==> config.mk <==
export PLATFORM = asap7
export DESIGN_NAME = i2c_config_seq
export DESIGN_NICKNAME = d
export VERILOG_FILES = /design/src/rtl/i2c_config_seq.sv
export SDC_FILE = /design/constraint.sdc
export NUM_CORES = 1
export LEC_CHECK = 0
export ABC_AREA = 1
export BUFFER_PORTS_ARGS = -buffer_cell BUFx2_ASAP7_75t_R
export CORE_ASPECT_RATIO = 1.25
export CORE_MARGIN = 0.75
export CORE_UTILIZATION = 45
export CORNER = WC
export DETAILED_ROUTE_END_ITERATION = 6
export MAX_ROUTING_LAYER = M5
export PLACE_DENSITY = 0.68
export SLEW_MARGIN = 0
export SYNTH_ARGS = -nofsm -noshare
export SYNTH_HDL_FRONTEND = slang
export SYNTH_SLANG_ARGS = --single-unit
==> constraint.sdc <==
# times in ps, capacitances in fF
create_clock -name clk -period 478 [get_ports clk]
set_input_delay 47.8 -clock clk [delete_from_list [all_inputs] [get_ports clk]]
set_output_delay 47.8 -clock clk [all_outputs]
set_load 3 [all_outputs]
==> src/rtl/i2c_config_seq.sv <==
// rtl/i2c_config_seq.sv - walks a register LUT out through an I2C master, with per-word NACK retry
module i2c_config_seq #(
   parameter int         LUT_SIZE   = 10,
   parameter int         IDX_W      = 6,
   parameter logic [7:0] DEV_ADDR   = 8'h34,
   parameter int         MAX_RETRY  = 3,
   parameter int         GAP_CYCLES = 4,
   parameter int         AUTO_START = 1
) (
   input  logic             clk,
   input  logic             reset,
   input  logic             start,
   input  logic             mend,
   input  logic             mack,
   input  logic [15:0]      lut_data,
   output logic [IDX_W-1:0] lut_index,
   output logic             mgo,
   output logic [23:0]      i2c_data,
   output logic             busy,
   output logic             done,
   output logic             err,
   output logic [IDX_W-1:0] err_index
);

   typedef enum logic [2:0] {
      S_IDLE,
      S_LOAD,
      S_WAIT,
      S_GAP,
      S_DONE,
      S_ERROR
   } state_t;

   localparam logic [IDX_W-1:0] LAST_IDX  = IDX_W'(LUT_SIZE - 1);
   localparam logic [3:0]       RETRY_LIM = 4'(MAX_RETRY);
   localparam logic [7:0]       GAP_LAST  = 8'(GAP_CYCLES - 1);
   localparam state_t           NEXT_XFER = (GAP_CYCLES == 0) ? S_LOAD : S_GAP;

   state_t     state;
   logic [3:0] retry;
   logic [7:0] gap_cnt;
   logic       first_cycle;
   logic       launch;

   // first_cycle is high only on the first clock after reset release
   assign launch = start || ((AUTO_START != 0) && first_cycle);

   always_ff @(posedge clk or negedge reset) begin
      if (!reset) begin
         state       <= S_IDLE;
         retry       <= '0;
         gap_cnt     <= '0;
         first_cycle <= 1'b1;
         lut_index   <= '0;
         mgo         <= 1'b0;
         i2c_data    <= '0;
         busy        <= 1'b0;
         done        <= 1'b0;
         err         <= 1'b0;
         err_index   <= '0;
      end else begin
         first_cycle <= 1'b0;
         case (state)
            S_IDLE, S_DONE, S_ERROR: begin
               if (launch) begin
                  lut_index <= '0;
                  retry     <= '0;
                  gap_cnt   <= '0;
                  done      <= 1'b0;
                  err       <= 1'b0;
                  busy      <= 1'b1;
                  state     <= S_LOAD;
               end
            end
            S_LOAD: begin
               i2c_data <= {DEV_ADDR, lut_data};
               mgo      <= 1'b1;
               state    <= S_WAIT;
            end
            S_WAIT: begin
               if (mend) begin
                  mgo <= 1'b0;
                  if (mack) begin
                     if (lut_index == LAST_IDX) begin
                        done  <= 1'b1;
                        busy  <= 1'b0;
                        state <= S_DONE;
                     end else begin
                        lut_index <= lut_index + IDX_W'(1);
                        retry     <= '0;
                        state     <= NEXT_XFER;
                     end
                  end else if (retry < RETRY_LIM) begin
                     retry <= retry + 4'd1;
                     state <= NEXT_XFER;
                  end else begin
                     err       <= 1'b1;
                     err_index <= lut_index;
                     busy      <= 1'b0;
                     state     <= S_ERROR;
                  end
               end
            end
            S_GAP: begin
               if (gap_cnt == GAP_LAST) begin
                  gap_cnt <= '0;
                  state   <= S_LOAD;
               end else begin
                  gap_cnt <= gap_cnt + 8'd1;
               end
            end
            default: state <= S_IDLE;
         endcase
      end
   end

endmodule

==> key figures, run 1 <==
Run status
  • Outcome: complete, no violations

Pwr
  • Leakage: 477 nW
  • Peak VDD IR: 0.00242 V
  • PD cells: 7750 nW/um^2

Job
  • Max_cap viols: 0

Global route
  • Largest net degree at the start of global routing: 33
  • Total GRT Usage: 0.0942
  • Global-route wire length before repair: 1150 um
  • Grt ovf: 0
  • Vias in the first global route: between 2000 and 3000

Final layout
  • Final core utilization: 0.571
  • Multi-input logic area: between 15 and 20 um^2
  • N_diodes: 0
  • Share of post-route cells with drive strength above 1: 0.285
  • FF/Latch Area: 18.6 um^2
  • Fill count: roughly 460
  • Nets: ~430
  • Layout area overhead: 24.2%

STA
  • Setup TNS: 0 ps
  • Slew @ Worst Pin: 182 ps
  • Tcrit/Tclk final: 0.872
  • Max_slew headroom: 0.431
  • Final Hold Violating Endpoints: 0
  • PnR worst setup slack: 61.0 ps
  • Final slew viol count: 0
  • Max Fclk: 2.40 GHz
  • Crit path time final: 417 ps
  • Worst clock skew: 9.09 ps
  • RSZ-0062 raised after global routing: false
  • Final Setup Violations: 0

Yosys
  • Share of the synthesized area in the top cell type: 0.470
  • Commonest cells post-synth: INVx1, DFFASRHQNx1, NOR2x1
  • Top FF cell, synth: DFFASRHQNx1
  • Post-synthesis register bit count: just under 50
  • Syn_area_per_cell: 0.138 um^2
  • Post-synthesis cell area: 39.5 um^2
  • Register area share after synthesis: 0.470
  • Post-synthesis async set-or-reset flop share: 1.00
  • Synth unique cells: 28
  • Top cells by area, synth: DFFASRHQNx1, NOR2x1, OAI21x1
  • Count leader, synth: INVx1
  • Cells after Synth: 287
  • Leading area contributor after synthesis: DFFASRHQNx1
  • Synth warnings: 1

Critical path
  • Type of the worst setup path: register to register
  • Data required, critical path: between 500 and 600 ps
  • CP max FO: 7
  • Critical Path AT: about 470 ps
  • Setup crit end kind: register
  • Critical Path Source Type: register

Drt
  • DRC: 0
  • Initial DRC count: 46
  • M2 WL: 234 um
  • Via density: around 5.4
  • Via Count: between 2000 and 3000
  • TritonRoute pass-1 iters: 2
  • Routed Antenna Nets: 0
  • Wire length on M3: 337 um
  • DR WL M4: approximately 60 um
  • Routed WL: roughly 650 um
  • WL/cell: ~1.3 um

Placement
  • Final Wtd Congestion: approximately 0.58
  • HPWL after DPL: 517 um
  • Dpl ws: 67.8 ps
  • IO buf count: 55

Floorplanning
  • Die Y: 12.0 um
  • Die ar.: 118 um^2
  • Core Area: between 80 and 90 um^2
  • Die Wd: between 9 and 10 um
  • Initial Utilization: 0.460
  • Ports: 61
  • Rows: 38

CTS
  • Resize count post-CTS: 0
  • CTS tree: done
  • Worst-Skew Late Latency: approximately 83 ps
  • H-tree Lvls: 2
  • CTS buffer count: 5
  • Reg clk slew, reported paths: 64 ps
  • Clk sinks: 49
  • Clock root buffer: BUFx2
  • CTS Buffer Depth: 2

Min path
  • Worst hold path type: input pin to async pin
-- metrics by stage --
stage	area (um^2)	total power [mW]	hold WS (ps)	std cells
after floorplan	41.8	0.305	4.96	340
after global placement	47.1	0.335	83.0	461
after detailed placement	47.1	0.337	84.3	461
after global routing	49.0	0.398	0.444	486
final	49.0	0.380	2.04	486
after CTS	49.0	0.383	4.17	485
-- area by class of cell --
cell class,instances,share of cell area
Clock buffer,6,0.0116
Sequential cell,49,0.379
Timing Repair Buffer,77,0.115
Tie cell,55,0.0490
Inverter,60,0.0571
Clock inverter,1,0.00149
Multi-Input combinational cell,162,0.342
Tap cell,76,0.0452
-- registers in the layout (all words and copies together), names as in the netlist --
name,cells
first_cycle,1
state,3
retry,4
done,1
i2c_data,17
gap_cnt,8
lut_index,6
err,1
err_index,6
busy,1
mgo,1
-- cells in the final DEF, fill, tap and decap left out --
cell type     n
BUFx2        80
NAND2x1      24
NAND3x1       4
NOR2x1       38
OAI21x1      25
AO21x1       27
BUFx10        1
INVx3         5
AND3x1        4
NAND2x2       2
AND2x4        1
AND3x2        1
INVx2         4
BUFx3         2
OA21x2        5
NOR3x1        2
AND4x2        1
OAI22x1       4
AND4x1        1
TIEHIx1      49
NOR2x2        5
AOI21x1       8
XOR2x2        5
TIELOx1       6
INVx1        52
AND2x2        5
DFFASRHQNx1  49
-- kinds of logic after synthesis --
kind of cell	count (synthesis)	share of synthesized area
other cells	2	0.00221
buf+inv	74	0.103
xor+xnor	5	0.0203
flops	49	0.470
simple gates	88	0.219
compound gates	69	0.185
-- worst paths after layout --
kind	startpoint	depth (start not counted)	endpoint	slack (ps)
worst max-delay path	state[0]	9	state[1]	61
max in group asynchronous	reset	3	state[2]	324
worst max register to register	state[0]	9	state[1]	61
min in group clk	lut_data[6]	3	i2c_data[6]	9
worst min-delay path	reset	2	gap_cnt[6]	2
worst min register to register	mgo	1	mgo	81
-- worst max-delay path: stages, from the launching register on --
cell and delay [ps]:
DFFASRHQNx1 123, INVx3 27, NAND2x2 23, NOR2x1 30, INVx2 39, AOI21x1 33
INVx1 34, NAND2x1 32, INVx1 27, AOI21x1 19
-- metal layers --
| layer | share of wire | vias up | global-route usage |
|---|---|---|---|
| M7 | 0 | - | - |
| M6 | 0 | 0 | - |
| M5 | 0.031 | 0 | 0.0194 |
| M4 | 0.090 | 32 | 0.0243 |
| M3 | 0.52 | 141 | 0.158 |
| M2 | 0.36 | 1387 | 0.149 |
| M1 | - | 1062 | - |
-- where the power goes --
group / switching, mW / total, mW / internal, mW
clock: 0.0284 / 0.0445 / 0.0161
sequential: 0.0229 / 0.135 / 0.111
combinational: 0.123 / 0.201 / 0.0782
-- what timing repair did --
item,in CTS,in global routing
setup buffers,0,0
hold endpoints to repair,39,1
hold buffers,17,1
Note: power is estimated with default switching activity, not from simulation.
==> inputs of run 2 (changes only) <==
--- a/config.mk
+++ b/config.mk
@@ -9,11 +9,10 @@
 export BUFFER_PORTS_ARGS = -buffer_cell BUFx2_ASAP7_75t_R
 export CORE_ASPECT_RATIO = 1.25
 export CORE_MARGIN = 0.75
-export CORE_UTILIZATION = 45
+export CORE_UTILIZATION = 37
 export CORNER = WC
 export DETAILED_ROUTE_END_ITERATION = 6
 export MAX_ROUTING_LAYER = M5
-export PLACE_DENSITY = 0.68
 export SLEW_MARGIN = 0
 export SYNTH_ARGS = -nofsm -noshare
 export SYNTH_HDL_FRONTEND = slang
==> key figures, run 2 (synthesis results as in run 1) <==
Run status
  • Outcome: complete, no violations

Floorplanning
  • Die ar.: 140 um^2 (+19%)
  • Initial Utilization: 0.377 (-0.0827)
  • Core Area: 105 um^2 (+22%)
  • Ports: 61 (unchanged)
  • Die Y: 13.1 um (+9.0%)
  • Die Wd: 10.7 um (+8.7%)
  • Rows: 42 (+11%)

Critical path
  • Critical Path Source Type: register
  • Worst R2R Path Depth: 7 (-2)
  • FF-to-FF End: gap_cnt[0]
  • R2R Path Start: state[2]
  • CP max FO: 7 (unchanged)
  • R2R Setup Slk: 63 ps (+2 ps)
  • Type of the worst setup path: register to register
  • CP Cell Sequence: NAND2x2 -> NOR2x1 -> INVx2 -> AND2x4 -> NOR2x2 -> NAND2x1 -> OA21x2
  • Slowest-stage cell, CP: DFFASRHQNx1
  • Worst path max stage delay: 122 ps (about the same)
  • Critical Path AT: 473 ps (+3 ps)
  • Setup crit end kind: register
  • Data required, critical path: 536 ps (+5 ps)

Global route
  • Vias in the first global route: 2508 (-7.5%)
  • Grt ovf: 0 (unchanged)
  • Global-route wire length before repair: 1140 um (-1.2%)
  • Largest net degree at the start of global routing: 33 (unchanged)
  • Total GRT Usage: 0.0819 (-0.0123)

Drt
  • DR WL M4: 55 um (-6.8%)
  • DRC: 0 (unchanged)
  • Routed WL: 682 um (+4.6%)
  • TritonRoute pass-1 iters: 2 (unchanged)
  • Wire length on M3: 341 um (+1.2%)
  • Initial DRC count: 41 (-11%)
  • M2 WL: 262 um (+12%)
  • Routed Antenna Nets: 0 (unchanged)
  • WL/cell: 1.38 um (+2.9%)
  • Via density: 5.27 (-2.3%)
  • Via Count: 2605 (-0.65%)

STA
  • Tcrit/Tclk final: 0.869 (-0.00382)
  • Setup TNS: 0 ps (unchanged)
  • Final slew viol count: 0 (unchanged)
  • Hold WS: 13.2 ps (+11.2 ps)
  • Slew @ Worst Pin: 206 ps (+23.6 ps)
  • Worst clock skew: 5.59 ps (-3.50 ps)
  • Final Setup Violations: 0 (unchanged)
  • Crit path time final: 415 ps (-1.83 ps)
  • RSZ-0062 raised after global routing: false
  • Final Hold Violating Endpoints: 0 (unchanged)
  • Max Fclk: 2.41 GHz (+0.44%)
  • Max_slew headroom: 0.358 (-0.0737)

Final layout
  • Layout area overhead: 25.8%
  • Top flop regs: i2c_data x17, gap_cnt x8
  • Share of post-route cells with drive strength above 1: 0.285 (unchanged)
  • Nets: 430 (-0.23%)
  • Biggest register: i2c_data
  • N_diodes: 0 (unchanged)
  • Design area: 49.7 um^2 (+1.3%)
  • Commonest cells after routing, fill and taps aside: BUFx2, INVx1, DFFASRHQNx1, TIEHIx1, NOR2x1
  • Most common cell after layout, fill and taps aside: BUFx2
  • Fill count: 557 (+22%)
  • Max FFs per register: 17 (unchanged)

CTS
  • Setup bufs post-CTS: 0 (unchanged)
  • H-tree Lvls: 2 (unchanged)
  • Worst-Skew Late Latency: 84 ps (about the same)
  • Reg clk slew, reported paths: 43 ps (-22 ps)
  • Resize count post-CTS: 0 (unchanged)
  • CTS Buffer Depth: 2 (unchanged)
  • Post-cts hold buffer count: 17 (unchanged)
  • Clk sinks: 49 (unchanged)
  • Clock root buffer: BUFx4
  • CTS tree: done
  • CTS buffer count: 5 (unchanged)

Min path
  • WHS Endpoint: i2c_data[5]
  • Worst hold path type: input pin to register
  • Hold path startpoint: lut_data[5]
  • Hold path cells: 3

Pwr
  • Net Sw Frac: 0.455 (-0.00273)
  • Net Switching: 0.178 mW (+2.6%)
  • Final Power: 0.392 mW (+3.2%)
  • Clk pwr share: 0.141 (+0.024)
  • PD cells: 7890 nW/um^2 (+1.9%)
  • Cell-internal power: 0.213 mW (+3.7%)
  • Peak VDD IR: 0.00272 V (+12%)
  • Leakage: 482 nW (+1.1%)
  • Comb power frac: 0.517 (-0.012)
  • Reg power frac: 0.343 (-0.011)

Job
  • Max_cap viols: 0 (unchanged)

Placement
  • HPWL after DPL: 536 um (+3.7%)
  • Area of placed instances: 47.4 um^2 (+0.56%)
  • IO buf count: 55 (unchanged)
  • Final Wtd Congestion: 0.616 (+6.9%)
==> run 2: cell type report <==
cell class                 instances  area [um^2]  share of cell area
sequential                        49         18.6               0.374
multi-input combinational        162         16.8               0.337
timing repair buffer              76         5.60               0.113
inverter                          60         2.80              0.0563
tap                               84         2.45              0.0493
tie                               55         2.41              0.0484
clock buffer                       6        0.714              0.0144
clock inverter                     2        0.394             0.00792
==> run 2: per-stage QoR <==
stage                      util  instances  setup slack (ps)
final                     0.475        494              62.8
after global routing      0.475        494              47.7
after CTS                 0.475        494              61.4
after detailed placement  0.452        469              67.1
after global placement    0.452        469              74.8
after floorplan               -        340              89.6
==> run 2: how the worst max path moves through the flow <==
| stage | start | endpoint | slack (ps) | cells past startpoint |
|---|---|---|---|---|
| after floorplan | state[2] | gap_cnt[0] | 90 | 7 |
| after CTS | state[2] | gap_cnt[0] | 61 | 7 |
| after global routing | state[2] | gap_cnt[0] | 48 | 7 |
| after detailed placement | state[0] | state[1] | 67 | 9 |
| final | state[2] | gap_cnt[0] | 63 | 7 |
| after global placement | state[0] | state[1] | 75 | 9 |
==> run 2: power by group through the flow <==
stage | combinational, mW | clock [mW] | sequential [mW]
after CTS | 0.204 | 0.0570 | 0.135
after floorplan | 0.172 | 0 | 0.133
after detailed placement | 0.201 | 0 | 0.137
after global placement | 0.199 | 0 | 0.136
final | 0.203 | 0.0552 | 0.134
after global routing | 0.213 | 0.0598 | 0.136
==> run 2: worst max-delay path: cells and delay by family, from the launching register on <==
| kind | cells | cell delay [ps] |
|---|---|---|
| simple gates | 5 | 184 |
| compound gates | 1 | 37 |
| buf+inv | 1 | 45 |
| flops | 1 | 122 |
==> run 2: metal layers <==
layer / up-vias / share of wire / track usage
M1: 1061 / - / -
M2: 1411 / 0.38 / 0.139
M3: 106 / 0.50 / 0.128
M4: 27 / 0.081 / 0.0216
M5: 0 / 0.032 / 0.0187
M6: 0 / 0 / -
M7: - / 0 / -
==> inputs of run 3 (changes only) <==
--- a/config.mk
+++ b/config.mk
@@ -7,7 +7,7 @@
 export LEC_CHECK = 0
 export ABC_AREA = 1
 export BUFFER_PORTS_ARGS = -buffer_cell BUFx2_ASAP7_75t_R
-export CORE_ASPECT_RATIO = 1.25
+export CORE_ASPECT_RATIO = 0.5
 export CORE_MARGIN = 0.75
 export CORE_UTILIZATION = 37
 export CORNER = WC
==> key figures, run 3 (synthesis results as in run 1) <==
CTS
  • Clk sinks: 49 (unchanged)
  • Clock root buffer: BUFx4
  • CTS buffer count: 5 (unchanged)
  • CTS tree: done
  • Reg clk slew, reported paths: 41 ps (-2 ps)
  • H-tree Lvls: 2 (unchanged)
  • CTS Buffer Depth: 2 (unchanged)
  • Worst-Skew Late Latency: 84 ps (about the same)
  • Setup bufs post-CTS: 0 (unchanged)

Final layout
  • Non-filler instance count after layout: 465 (-5.9%)
  • N_diodes: 0 (unchanged)
  • Max FFs per register: 17 (unchanged)
  • Share of post-route cells with drive strength above 1: 0.291 (+0.00519)
  • Layout area overhead: 23.0%
  • Most common cell after layout, fill and taps aside: BUFx2
  • Final core utilization: 0.475 (about the same)
  • Commonest cells after routing, fill and taps aside: BUFx2, INVx1, DFFASRHQNx1, TIEHIx1, NOR2x1
  • Top flop regs: i2c_data x17, gap_cnt x8
  • Nets: 433 (+0.70%)
  • Multi-input logic area: 16.8 um^2 (unchanged)
  • Fill count: 578 (+3.8%)
  • FF/Latch Area: 18.6 um^2 (unchanged)
  • Biggest register: i2c_data

Drt
  • Initial DRC count: 47 (+15%)
  • WL/cell: 1.48 um (+7.0%)
  • DRC: 0 (unchanged)
  • Via density: 5.78 (+9.5%)
  • TritonRoute pass-1 iters: 2 (unchanged)
  • Via Count: 2686 (+3.1%)
  • Routed Antenna Nets: 0 (unchanged)
  • Routed WL: 687 um (+0.73%)

Placement
  • Final Wtd Congestion: 0.552 (-10%)
  • HPWL after DPL: 536 um (-0.13%)
  • IO buf count: 55 (unchanged)
  • Dpl ws: 67.6 ps (+0.468 ps)
  • Placed insts: 437 (-6.8%)

Pwr
  • Peak VDD IR: 0.00200 V (-26%)
  • PD cells: 7930 nW/um^2 (+0.43%)
  • Leakage: 480 nW (-0.37%)

Critical path
  • Setup crit end kind: register
  • CP max FO: 7 (unchanged)
  • Worst R2R Path Depth: 7 (unchanged)
  • Critical Path Source Type: register
  • FF-to-FF End: gap_cnt[0]
  • Critical Path AT: 468 ps (-5 ps)
  • Data required, critical path: 536 ps (about the same)
  • Type of the worst setup path: register to register
  • R2R Setup Slk: 67 ps (+5 ps)
  • R2R Path Start: state[2]

STA
  • Max Fclk: 2.44 GHz (+1.1%)
  • Final Setup Violations: 0 (unchanged)
  • Worst clock skew: 5.51 ps (-0.0731 ps)
  • Tcrit/Tclk final: 0.859 (-0.00984)
  • Max_slew headroom: 0.468 (+0.110)
  • RSZ-0062 raised after global routing: false
  • Hold WS: 9.92 ps (-3.29 ps)
  • Final slew viol count: 0 (unchanged)
  • Final Hold Violating Endpoints: 0 (unchanged)
  • Slew @ Worst Pin: 170 ps (-35.2 ps)
  • Crit path time final: 411 ps (-4.70 ps)
  • PnR worst setup slack: 67.5 ps (+4.70 ps)
  • Setup TNS: 0 ps (unchanged)

Floorplanning
  • Die Y: 8.81 um (-33%)
  • Core Area: 102 um^2 (-2.3%)
  • Die Wd: 16.1 um (+50%)
  • Die ar.: 142 um^2 (+1.2%)
  • Rows: 26 (-38%)
  • Ports: 61 (unchanged)
  • Initial Utilization: 0.386 (+0.00870)

Run status
  • Outcome: complete, no violations

Global route
  • Global-route wire length before repair: 1190 um (+5.0%)
  • Vias in the first global route: 2761 (+10%)
  • Grt ovf: 0 (unchanged)
  • Largest net degree at the start of global routing: 33 (unchanged)
  • Total GRT Usage: 0.0838 (+0.00190)

Job
  • Max_cap viols: 0 (unchanged)

Min path
  • Worst hold path type: input pin to async pin
[run 3: final cells by class]
class                           count  area share
Sequential cell                    49       0.382
Inverter                           60      0.0576
Tie cell                           55      0.0495
Clock inverter                      1     0.00180
Tap cell                           52      0.0312
Multi-Input combinational cell    162       0.345
Clock buffer                        7      0.0135
Timing Repair Buffer               79       0.119
[run 3: stage by stage]
step	instance area (um^2)	power (mW)
floorplan	41.8	0.305
global placement	46.4	0.335
detailed placement	46.4	0.338
CTS	48.6	0.389
global route	48.6	0.404
finish	48.6	0.385
[run 3: worst max-delay path by stage]
stage,startpoint,end,cells after the start
3_5_place_dp,state[0],state[1],9
3_3_place_gp,state[0],state[1],9
4_1_cts,state[2],gap_cnt[0],7
6_report,state[2],gap_cnt[0],7
5_1_grt,state[0],state[1],9
2_1_floorplan,state[2],gap_cnt[0],7
[run 3: worst max-delay path: stages (launching register included)]
cell and delay [ps]:
DFFASRHQNx1 121, NAND2x2 43, NOR2x1 33, INVx2 44, AND2x4 43, NOR2x2 28
NAND2x1 34, OA21x2 37
[run 3: report_power, final]
part | leakage [nW] | internal, mW | switching [mW]
combinational | 365 | 0.0784 | 0.123
clock | 11.6 | 0.0189 | 0.0298
sequential | 103 | 0.112 | 0.0231
[run 3: layer usage]
layer / vias up / wire length (um) / track usage
M7: - / 0 / -
M6: 0 / 0 / -
M5: 0 / 32 / 0.0205
M4: 47 / 40 / 0.0214
M3: 108 / 350 / 0.137
M2: 1464 / 264 / 0.134
M1: 1067 / - / -
[run 3: repair_timing]
action | 4_1_cts | 5_1_grt
hold buffers | 20 | 0
endpoints found under the setup margin | 0 | 0
gates resized for setup | 0 | 0
hold endpoints to repair | 35 | 0
